$ cat config.mk
export PLATFORM = asap7
export DESIGN_NAME = onehot_decoder_seq
export DESIGN_NICKNAME = d
export VERILOG_FILES = /design/src/rtl/onehot_decoder_seq.sv
export SDC_FILE = /design/constraint.sdc
export NUM_CORES = 1
export LEC_CHECK = 0
export BUFFER_PORTS_ARGS = -buffer_cell BUFx2_ASAP7_75t_R
export CORE_AREA = 1.5 1.5 5.6 5.8
export CORNER = BC
export DETAILED_ROUTE_END_ITERATION = 12
export DIE_AREA = 0 0 7.1 7.3
export PLACE_DENSITY_LB_ADDON = 0.12
export SYNTH_ARGS = -nofsm -noshare
export SYNTH_HDL_FRONTEND = slang
export SYNTH_SLANG_ARGS = --single-unit
$ cat constraint.sdc
# times in ps, capacitances in fF
create_clock -name clk -period 253 [get_ports clk]
set_clock_uncertainty 5 [all_clocks]
set_input_delay 12.65 -clock clk [delete_from_list [all_inputs] [get_ports clk]]
set_output_delay 12.65 -clock clk [all_outputs]
set_load 1 [all_outputs]
$ cat src/rtl/onehot_decoder_seq.sv
// Sequenced one-hot decoder: direct decode of in_sel, or ring scan through the outputs.
// Define DECODER_SCAN_EN to build in the SCAN state, index increment and wrap pulse.
module onehot_decoder_seq #(
    parameter int N = 2
) (
    input  logic              clk,
    input  logic              rst,
    input  logic              en,
    input  logic              mode,
    input  logic              in_valid,
    input  logic [N-1:0]      in_sel,
    output logic [2**N-1:0]   out,
    output logic              out_valid,
    output logic              wrap
);
    // state    | meaning
    // S_IDLE   | output blanked, waiting for enable + request
    // S_DECODE | out = 1 << idx, idx loaded from in_sel
    // S_SCAN   | out = 1 << idx, idx steps by one each cycle (reseedable)
    localparam int W = 2**N;

    typedef enum logic [1:0] {
        S_IDLE   = 2'd0,
        S_DECODE = 2'd1,
        S_SCAN   = 2'd2
    } state_t;

    state_t         state, state_nxt;
    logic [N-1:0]   idx, idx_nxt;
    logic [W-1:0]   out_nxt;
    logic           valid_nxt;
    logic           wrap_nxt;
    logic           mode_eff;

`ifdef DECODER_SCAN_EN
    logic           scan_step;
    assign mode_eff = mode;
`else
    assign mode_eff = 1'b0 & mode;
`endif

    always_ff @(posedge clk or posedge rst) begin
        if (rst) begin
            state     <= S_IDLE;
            idx       <= '0;
            out       <= '0;
            out_valid <= 1'b0;
            wrap      <= 1'b0;
        end else begin
            state     <= state_nxt;
            idx       <= idx_nxt;
            out       <= out_nxt;
            out_valid <= valid_nxt;
            wrap      <= wrap_nxt;
        end
    end

    always_comb begin
        state_nxt = state;
        idx_nxt   = idx;
`ifdef DECODER_SCAN_EN
        scan_step = 1'b0;
`endif
        if (!en) begin
            state_nxt = S_IDLE;
        end else begin
            case (state)
                S_IDLE: begin
                    if (mode_eff) begin
                        state_nxt = S_SCAN;
                        idx_nxt   = '0;
                    end else if (in_valid) begin
                        state_nxt = S_DECODE;
                        idx_nxt   = in_sel;
                    end
                end
                S_DECODE: begin
                    if (mode_eff) begin
                        state_nxt = S_SCAN;
                        idx_nxt   = '0;
                    end else if (in_valid) begin
                        idx_nxt = in_sel;
                    end
                end
`ifdef DECODER_SCAN_EN
                S_SCAN: begin
                    if (mode_eff) begin
                        if (in_valid) begin
                            idx_nxt = in_sel;
                        end else begin
                            idx_nxt   = idx + 1'b1;
                            scan_step = 1'b1;
                        end
                    end else begin
                        state_nxt = S_DECODE;
                        if (in_valid) idx_nxt = in_sel;
                    end
                end
`endif
                default: state_nxt = S_IDLE;
            endcase
        end
    end

    // Outputs are computed from the next state so they register alongside it.
    always_comb begin
        out_nxt   = '0;
        valid_nxt = 1'b0;
        wrap_nxt  = 1'b0;
        if (state_nxt != S_IDLE) begin
            out_nxt   = W'(1) << idx_nxt;
            valid_nxt = 1'b1;
        end
`ifdef DECODER_SCAN_EN
        wrap_nxt = scan_step && (idx == N'(W - 1));
`endif
    end

endmodule

== Word level (Yosys, flattened, before mapping) ==
Cells that the tools add are included.
W data, S select, Z words.

* Register bits after elaboration: 9
* Bits in latches: 0
* Bits in writable memories: 0
* Memory bits (read-only): 0
* Output and inout port bits: 6
* Memories kept: 0

* Add/subtract/negate cells: 0
* Multiply operators: 0
* Divide/modulo/power cells: 0
* $lt $le $gt $ge: 0
* Equal/unequal tests: 1
* Shifts and indexed selects: 1
* Multiplexer cells: 8
* Bitwise logic cells: 0
* Reduce and logical (&&, ||, !) cells: 3

{| class="wikitable"
|+ Operator list
! kind !! count
|-
| $mux W2 || 5
|-
| $mux W4 || 1
|-
| $pmux W2 S2 || 1
|-
| $shl A1 B2 Y4 const A || 1
|-
| $eq A2 B1 Y1 const B || 1
|-
| $logic_not A2 Y1 || 1
|-
| $reduce_bool A2 Y1 || 1
|-
| $reduce_or A2 Y1 || 1
|-
| $mux W1 || 1
|}

== Logic depth before layout (Yosys ltp) ==
Gate-level depths: netlist of the first run.

* Depth in word-level cells: 6
* Mapped depth: 4

== Worst setup path before layout of the first run ==
No wires, ideal clock.

* Path type: register -> register
* From: register idx[0]
* To: register out[3]
* Library setup time: 14.8 ps
* Arrival time: 95.8 ps
* Path slack: 137.4 ps
* Stages on the path, launching flop included: 4
* Period minus slack after synthesis: 115.6 ps
* Path through: DFFASRHQNx1 > OR3x1 > OAI21x1 > AND3x2

* Word-level cells in the longest chain between the ends: 5

{| class="wikitable"
|+ RTL lines
! what !! RTL line !! RTL
|-
| start: declaration || 29 || <nowiki>logic [N-1:0] idx, idx_nxt;</nowiki>
|-
| start signal: assignment || 51 || <nowiki>idx <= idx_nxt;</nowiki>
|-
| $mux W2 || 72, 81 ||
|-
| $mux W2 || n/a ||
|-
| $mux W2 (*) || 64 || <nowiki>if (!en) begin</nowiki>
|-
| $shl A1 B2 Y4 (*) || 111 || <nowiki>out_nxt = W'(1) << idx_nxt;</nowiki>
|-
| $mux W4 (*) || 110 || <nowiki>if (state_nxt != S_IDLE) begin</nowiki>
|-
| net out_nxt[3] || 30 || <nowiki>logic [W-1:0] out_nxt;</nowiki>
|-
| end signal: assignment || 52 || <nowiki>out <= out_nxt;</nowiki>
|-
| end: declaration || 12 || <nowiki>output logic [2**N-1:0] out,</nowiki>
|}

The timed path passes the listed nets; every way through them passes the cells marked *.

== Worst setup path after layout of the first run ==
Same ends and word-level chain as after synthesis.

==> flow_metrics.py, run 1 <==
metrics = {
    "outcome": {
        "status": "finished, final reports clean",
    },
    "power_and_ir_drop": {
        "p_leak_nw": 2.93,
        "clkPwrFrac_pct": 40.9,
        "sequentialPowerShare_pct": 38.1,
        "share_comb_of_total_power_pct": 21.0,
        "power_switching_mw": 0.0279,
        "power_switching_share_pct": 30.9,
        "ir_worst_vdd_mv": 1.91,
        "power_mw": 0.0903,
        "power-per-cell-area_nw_per_um2": 12500,
        "p_int_mw": 0.0624,
    },
    "timing": {
        "fmax_mhz": 8090,
        "relSlewSlack_pct": 86.6,
        "hold_violations": 0,
        "post-route-min-period_ps": 124,
        "layout_setup_ws_ps": 129,
        "min_period_over_period_pct": 48.8,
        "worst_slew_pin_slew_ps": 42.8,
        "final-setup-viol-count": 0,
        "holdWs_ps": 5.64,
        "rsz0062_at_grt": "false",
        "slew_violations": 0,
        "setup_tns_ps": 0,
    },
    "floorplanning": {
        "dieArea_um2": 51.8,
        "num_rows": 15,
        "ios": 13,
        "dieHeight_um": 7.30,
        "start_util_pct": 28.6,
        "core-area_um2": 16.4,
        "die_w_um": 7.10,
    },
    "critical_path": {
        "worst_setup_path_start_kind": "register",
        "cp-end-kind": "register",
        "slowest_delay_ps": 49,
        "cp_num_buf_inv": 0,
        "cp.arrival_ps": 133,
        "worstSetupPathType": "reg2reg",
        "path_delay_family": "flip-flops",
        "path_cells": "OR3x1, OAI21x1, AND3x2",
        "path_max_fanout": 3,
        "worstPathRequired_ps": 262,
        "critPathSlowestCell": "DFFASRHQNx1",
    },
    "routing": {
        "postRouteAntennaNets": 0,
        "drc": 0,
        "viasPerCell": 4.01,
        "route.vias.total": 353,
        "drt-total-wl_um": 94,
        "wl_per_cell_um": 1.07,
        "firstDrtPassIters": 2,
        "drt_iter0_drc": 1,
    },
    "synthesis": {
        "syn_avg_cell_area_um2": 0.142,
        "synthTopCellsByArea": "DFFASRHQNx1 (57%), INVx1 (7.5%), OA21x2 (6.5%)",
        "syn_inst": 33,
        "ys_seq_area_share_pct": 56.5,
        "ys_types": 17,
        "syn_area_um2": 4.70,
        "yosys_register_bits": 7,
        "synth_area_leader_cell": "DFFASRHQNx1",
        "ys_warn_count": 1,
        "yosys.area.top_type_share_pct": 56.5,
    },
    "cells_and_area": {
        "multi_input_area_um2": 1.46,
        "design_area_um2": 7.22,
        "drive_gt1_share_pct": 48.3,
        "syn_to_final_growth_pct": 53.7,
        "regArea_um2": 2.65,
        "final_net_count": 66,
        "fillers": 88,
        "num_antenna_cells": 0,
    },
    "grt": {
        "grt_pass1_wl_um": 159,
        "grt_pass1_vias": 371,
        "grtUsageTotal_pct": 2.71,
        "globalRouteOverflowTotal": 0,
        "grt_start_max_net_pins": 8,
    },
    "cts": {
        "clkTransAtPathRegs_ps": 11,
        "cts_buffer_depth": 2,
        "root_buffer": "BUFx2",
        "clock_latency_ps": 28,
        "ctsHoldBuffers": 5,
        "cts_resized": 0,
        "cts_setup_buffers": 0,
        "numCtsBuffers": 3,
        "cts_tree": "done",
        "htree_levels": 1,
        "numClockSinks": 7,
    },
    "placed_design": {
        "place_area_um2": 6.49,
        "place_ws_ps": 134,
        "gp_congestion": 0.464,
        "post-dp-hpwl_um": 73.6,
        "port-buffer-count": 10,
    },
    "hold_path": {
        "hold_path_class": "in2reg",
    },
    "job": {
        "drv_cap": 0,
    },
}
-- per-layer routing --
layer / track usage, % / vias up / routed length, µm
M1: - / 140 / -
M2: 3.82 / 180 / 29
M3: 5.04 / 24 / 45
M4: 2.43 / 9 / 15
M5: 2.29 / 0 / 4
M6: 0 / 0 / 0
M7: 0 / - / 0
-- synth_stat cells (all sizes together) --
cell / instances
NOR2: 1
AND4: 1
AND2: 2
AO21: 1
TIEHI: 1
OAI21: 1
AND3: 2
INV: 9
BUF: 1
DFFASRHQN: 7
OR3: 1
OA21: 3
AOI21: 2
TIELO: 1
-- power by group through the flow --
stage / registers (mW) / clock network [mW] / logic (mW)
after global placement: 0.0349 / 0 / 0.0168
after detailed placement: 0.0350 / 0 / 0.0170
after CTS: 0.0344 / 0.0376 / 0.0188
final: 0.0344 / 0.0369 / 0.0189
after floorplan: 0.0347 / 0 / 0.0117
after global routing: 0.0345 / 0.0397 / 0.0201
-- sequential cells by signal, indices dropped and copies added (netlist names) --
signal,count
out_valid,1
idx,2
out,4
-- worst paths after layout --
path,cells after the start,end,from,slack (ps)
setup / recovery,3,out[3],idx[0],129
hold / removal,3,idx[0],in_sel[0],6
setup reg to reg,3,out[3],idx[0],129
hold reg to reg,3,idx[1],idx[1],45
max in group asynchronous,4,idx[1],rst,222
min in group asynchronous,4,out[1],rst,11
-- kinds of logic after synthesis --
kind of cell | share of synthesized area, %
buffers and inverters | 10.6
AO/OA/AOI/OAI | 15.8
flip-flops | 56.5
AND/OR/NAND/NOR | 15.2
other | 1.86
-- layout by cell type, fill, tap and decap left out, types with 2 or more instances in the layout --
master | Yosys | final
AOI21x1 | 2 | 2
BUFx2 | 1 | 20
DFFASRHQNx1 | 7 | 7
INVx1 | 8 | 8
OA21x2 | 3 | 3
TIEHIx1 | 1 | 7
-- stage by stage --
stage | util [%] | instances
after floorplan | - | 39
after global routing | 44.0 | 88
after CTS | 43.6 | 87
after global placement | 39.6 | 78
after detailed placement | 39.6 | 78
final | 44.0 | 88
-- cell type report --
type                            instances  share of cell area (%)
Clock buffer                            4                    4.04
Inverter                                9                    5.86
Multi-Input combinational cell         14                    20.2
Sequential cell                         7                    36.8
Tap cell                               30                    12.1
Tie cell                                8                    4.85
Timing Repair Buffer                   16                    16.2
-- worst min-delay path: stages --
cell and delay, ps:
BUFx2 10, BUFx2 13, AO21x1 15
(Power assumes the default switching activity.)
==> inputs of run 2 (changes only) <==
clock period = 105 ps   (was 253 ps; I/O delays follow)
==> run 2 against run 1 <==
Against the previous run:
- the run now ends with setup timing unresolved
- critical path depth stayed put
- first-iteration DRC count is 100% lower
- setup slack worse by 140 ps
- critical path type is now reg2out
==> flow_metrics.py, run 2 (synthesis results as in run 1) <==
metrics = {
    "grt": {
        "grt_start_max_net_pins": 8,
        "globalRouteOverflowTotal": 0,
        "grt_pass1_wl_um": 155,
        "grtUsageTotal_pct": 2.50,
        "grt_pass1_vias": 383,
    },
    "timing": {
        "min_period_over_period_pct": 113,
        "hold_violations": 0,
        "relSlewSlack_pct": 86.5,
        "layout_setup_ws_ps": -13.5,
        "final-setup-viol-count": 6,
        "holdWs_ps": 0.972,
        "post-route-min-period_ps": 119,
        "fmax_mhz": 8440,
        "slew_violations": 0,
        "setup_tns_ps": -62.2,
        "worst_slew_pin_slew_ps": 43.3,
        "rsz0062_at_grt": "true",
    },
    "critical_path": {
        "setup.worst_path.start": "out_valid",
        "worstSetupPathType": "reg2out",
        "rr_startpoint": "idx[0]",
        "cp.arrival_ps": 108,
        "worstPathRequired_ps": 95,
        "worst_setup_path_start_kind": "register",
        "path_max_fanout": 2,
        "cp-end-kind": "output port",
    },
    "routing": {
        "route.vias.total": 372,
        "route.m3.wl_um": 42,
        "drt_iter0_drc": 0,
        "wl_m4_um": 12,
        "wl_per_cell_um": 0.989,
        "drt-total-wl_um": 91,
        "viasPerCell": 4.04,
        "drc": 0,
        "postRouteAntennaNets": 0,
        "firstDrtPassIters": 1,
        "wirelength_m2_um": 33,
    },
    "cells_and_area": {
        "multi_input_area_um2": 1.46,
        "final_cell_mix": "BUFx2 (19), INVx1 (8), DFFASRHQNx1 (7), TIEHIx1 (7), BUFx3 (5)",
        "drive_gt1_share_pct": 51.6,
        "layout.cells.most_common": "BUFx2",
        "final_net_count": 70,
        "regArea_um2": 2.65,
        "largest_register": "out",
        "num_antenna_cells": 0,
        "fillers": 100,
        "largest_reg_flops": 4,
        "finalNonFillerCells": 92,
        "top_regs": "out x4, idx x2, out_valid x1",
        "syn_to_final_growth_pct": 61.5,
    },
    "floorplanning": {
        "dieArea_um2": 51.8,
        "start_util_pct": 28.6,
        "die_w_um": 7.10,
        "num_rows": 15,
        "ios": 13,
        "dieHeight_um": 7.30,
        "core-area_um2": 16.4,
    },
    "cts": {
        "cts_tree": "done",
        "numCtsBuffers": 3,
        "root_buffer": "BUFx2",
        "clkTransAtPathRegs_ps": 11,
        "clock_latency_ps": 27,
        "htree_levels": 1,
        "numClockSinks": 7,
        "cts_buffer_depth": 2,
    },
    "outcome": {
        "failed_checks": "setup timing",
        "status": "finished with violations",
    },
    "power_and_ir_drop": {
        "power-per-cell-area_nw_per_um2": 29700,
        "ir_worst_vdd_mv": 4.38,
        "p_leak_nw": 3.22,
    },
    "placed_design": {
        "place_ws_ps": -11.8,
        "place_inst": 82,
        "gp_congestion": 0.463,
        "post-dp-hpwl_um": 79.9,
        "port-buffer-count": 10,
    },
    "job": {
        "drv_cap": 0,
    },
    "hold_path": {
        "worstHoldStart": "en",
        "hold_path_class": "in2reg",
    },
}
## run 2: cell type report
class / count / area share (%)
repair buffers: 20 / 20.2
inverters: 9 / 5.58
flip-flops and latches: 7 / 35.0
tie cells: 8 / 4.62
clock buffers: 4 / 3.85
well taps: 30 / 11.5
multi-input cells: 14 / 19.2
## run 2: worst paths after layout
kind / depth (start not counted) / slack (ps) / endpoint
max: 3 / -14 / out_valid
min: 3 / 1 / out[1]
max reg2reg: 3 / -13 / out[3]
min reg2reg: 3 / 53 / out[1]
max in group asynchronous: 4 / 81 / idx[1]
min in group asynchronous: 4 / 4 / out[3]
## run 2: routing by layer
metal,vias up,track usage (%),share of wire (%)
M6,0,0,0
M7,-,0,0
M2,193,4.24,36
M1,148,-,-
M4,6,1.87,13
M5,0,1.27,2.2
M3,25,4.92,46
## run 2: repair_timing
item	in CTS	in global routing
pin swaps	1	1
setup endpoints to repair	6	6
hold buffers	6	0
endpoints found under the hold margin	11	0
resized for setup	1	0
setup buffers	0	0
## run 2: through the flow
step	power (mW)	instance area [µm²]	util, %
2_1_floorplan	0.112	4.96	-
4_1_cts	0.227	7.58	46.2
3_3_place_gp	0.133	6.84	41.7
6_report	0.225	7.58	46.2
3_5_place_dp	0.134	6.84	41.7
5_1_grt	0.233	7.58	46.2
## run 2: report_power, final
| part | total (mW) | switching (mW) | internal (mW) |
|---|---|---|---|
| Clock | 0.0881 | 0.0379 | 0.0502 |
| Combinational | 0.0547 | 0.0258 | 0.0288 |
| Sequential | 0.0824 | 0.00398 | 0.0784 |
## run 2: critical path, stage by stage (launching register included)
cell and delay, ps:
DFFASRHQNx1 43, INVx1 11, BUFx3 14, BUFx3 12
==> inputs of run 3 (changes only) <==
==> constraint.sdc (replaced) <==
# times in ps, capacitances in fF
create_clock -name clk -period 105 [get_ports clk]
set_clock_uncertainty 5 [all_clocks]
set_input_delay 21 -clock clk [delete_from_list [all_inputs] [get_ports clk]]
set_output_delay 21 -clock clk [all_outputs]
set_load 1 [all_outputs]
==> run 3 against run 2 <==
Against the previous run:
- the run still ends with setup timing unresolved
- sequential power hardly changed
- design area is 2.9% lower
- first-iteration DRC count is 2 higher
- sequential share of layout area is 1.0 points higher
- routed wire length stayed put
- hold slack better by 1.8 ps
- total power is 1.0% lower
- critical path type unchanged
- largest cell class unchanged
- largest power group unchanged
==> flow_metrics.py, run 3 (synthesis results as in run 1) <==
metrics = {
    "timing": {
        "rsz0062_at_grt": "true",
        "holdWs_ps": 2.75,
        "relSlewSlack_pct": 86.7,
        "post-route-min-period_ps": 136,
        "setup_tns_ps": -109,
        "layout_setup_ws_ps": -31.2,
        "fmax_mhz": 7340,
        "slew_violations": 0,
        "worst_slew_pin_slew_ps": 42.7,
        "final-setup-viol-count": 10,
        "hold_violations": 0,
        "min_period_over_period_pct": 130,
    },
    "routing": {
        "drt_iter0_drc": 2,
        "viasPerCell": 3.94,
        "wl_per_cell_um": 1.03,
        "wirelength_m2_um": 34,
        "route.m3.wl_um": 41,
        "drc": 0,
        "wl_m4_um": 12,
        "route.vias.total": 347,
        "drt-total-wl_um": 91,
        "postRouteAntennaNets": 0,
        "firstDrtPassIters": 2,
    },
    "placed_design": {
        "post-dp-hpwl_um": 80.5,
        "port-buffer-count": 10,
        "place_area_um2": 6.93,
        "gp_congestion": 0.468,
    },
    "grt": {
        "globalRouteOverflowTotal": 0,
        "grtUsageTotal_pct": 2.49,
        "grt_start_max_net_pins": 8,
        "grt_pass1_wl_um": 153,
        "grt_pass1_vias": 349,
    },
    "floorplanning": {
        "core-area_um2": 16.4,
        "dieArea_um2": 51.8,
        "die_w_um": 7.10,
        "start_util_pct": 28.6,
        "ios": 13,
        "num_rows": 15,
        "dieHeight_um": 7.30,
    },
    "cells_and_area": {
        "drive_gt1_share_pct": 48.3,
        "largest_reg_flops": 4,
        "final_cell_mix": "BUFx2 (10), BUFx3 (10), INVx1 (8)",
        "fin_util_pct": 44.9,
        "final_net_count": 66,
        "largest_register": "out",
        "num_antenna_cells": 0,
        "syn_to_final_growth_pct": 56.8,
        "top_regs": "out x4, idx x2, out_valid x1",
        "design_area_um2": 7.36,
    },
    "cts": {
        "cts_buffer_depth": 2,
        "numCtsBuffers": 3,
        "cts_tree": "done",
        "htree_levels": 1,
        "numClockSinks": 7,
        "clkTransAtPathRegs_ps": 11,
        "cts_setup_buffers": 0,
        "root_buffer": "BUFx2",
        "clock_latency_ps": 27,
    },
    "hold_path": {
        "hold_path_class": "in2reg",
        "holdPathStages": 2,
    },
    "critical_path": {
        "worst_setup_path_start_kind": "register",
        "cp-end-kind": "output port",
        "path_max_fanout": 2,
        "reg2regPathDepth": 3,
        "worstSetupPathType": "reg2out",
        "cp.arrival_ps": 110,
        "worstPathRequired_ps": 79,
    },
    "power_and_ir_drop": {
        "power_mw": 0.223,
        "p_leak_nw": 3.19,
        "ir_worst_vdd_mv": 5.19,
        "power-per-cell-area_nw_per_um2": 30300,
    },
    "outcome": {
        "status": "finished with violations",
        "failed_checks": "setup timing",
    },
    "job": {
        "drv_cap": 0,
    },
}
-- run 3: stage by stage --
stage / setup WS [ps] / std cells
floorplan: -10.4 / 39
global placement: -10.4 / 83
detailed placement: -11.5 / 83
CTS: -30.6 / 88
global route: -35.6 / 88
finish: -31.2 / 88
-- run 3: repair_timing --
item / in CTS / in global routing
hold buffers: 1 / 0
endpoints found under the setup margin: 10 / 11
endpoints found under the hold margin: 7 / 0
pin swaps: 1 / 1
resized for setup: 5 / 0
-- run 3: routing by layer --
metal	GRT usage, %	share of wire, %	vias to the layer above
M1	-	-	140
M2	4.45	37	173
M3	4.67	45	29
M4	1.95	13	5
M5	1.27	2.2	0
M6	0	0	0
M7	0	0	-
-- run 3: final timing paths --
| check | start | endpoint | slack, ps |
|---|---|---|---|
| setup reg to reg | idx[0] | out[3] | -15 |
| max in group asynchronous | rst | idx[1] | 77 |
| hold / removal | in_sel[0] | idx[0] | 3 |
| min in group asynchronous | rst | idx[0] | 8 |
| setup / recovery | out_valid | out_valid | -31 |
| hold reg to reg | idx[1] | out[1] | 52 |
-- run 3: worst max-delay path, stage by stage (launching register included) --
cell and delay, ps:
DFFASRHQNx1 43, INVx1 12, BUFx3 15, BUFx3 12
-- run 3: power by group --
part           total (mW)  switching [mW]  leakage (nW)  internal (mW)
logic              0.0531          0.0253          2.26         0.0277
registers          0.0825         0.00405         0.755         0.0784
clock network      0.0872          0.0371         0.174         0.0501
-- run 3: area by class of cell --
type                            count  area (µm²)
Fill cell                          92        9.04
Sequential cell                     7        2.65
Multi-Input combinational cell     14        1.46
Timing Repair Buffer               16        1.31
Tap cell                           30       0.875
Inverter                            9       0.423
Tie cell                            8       0.350
Clock buffer                        4       0.292
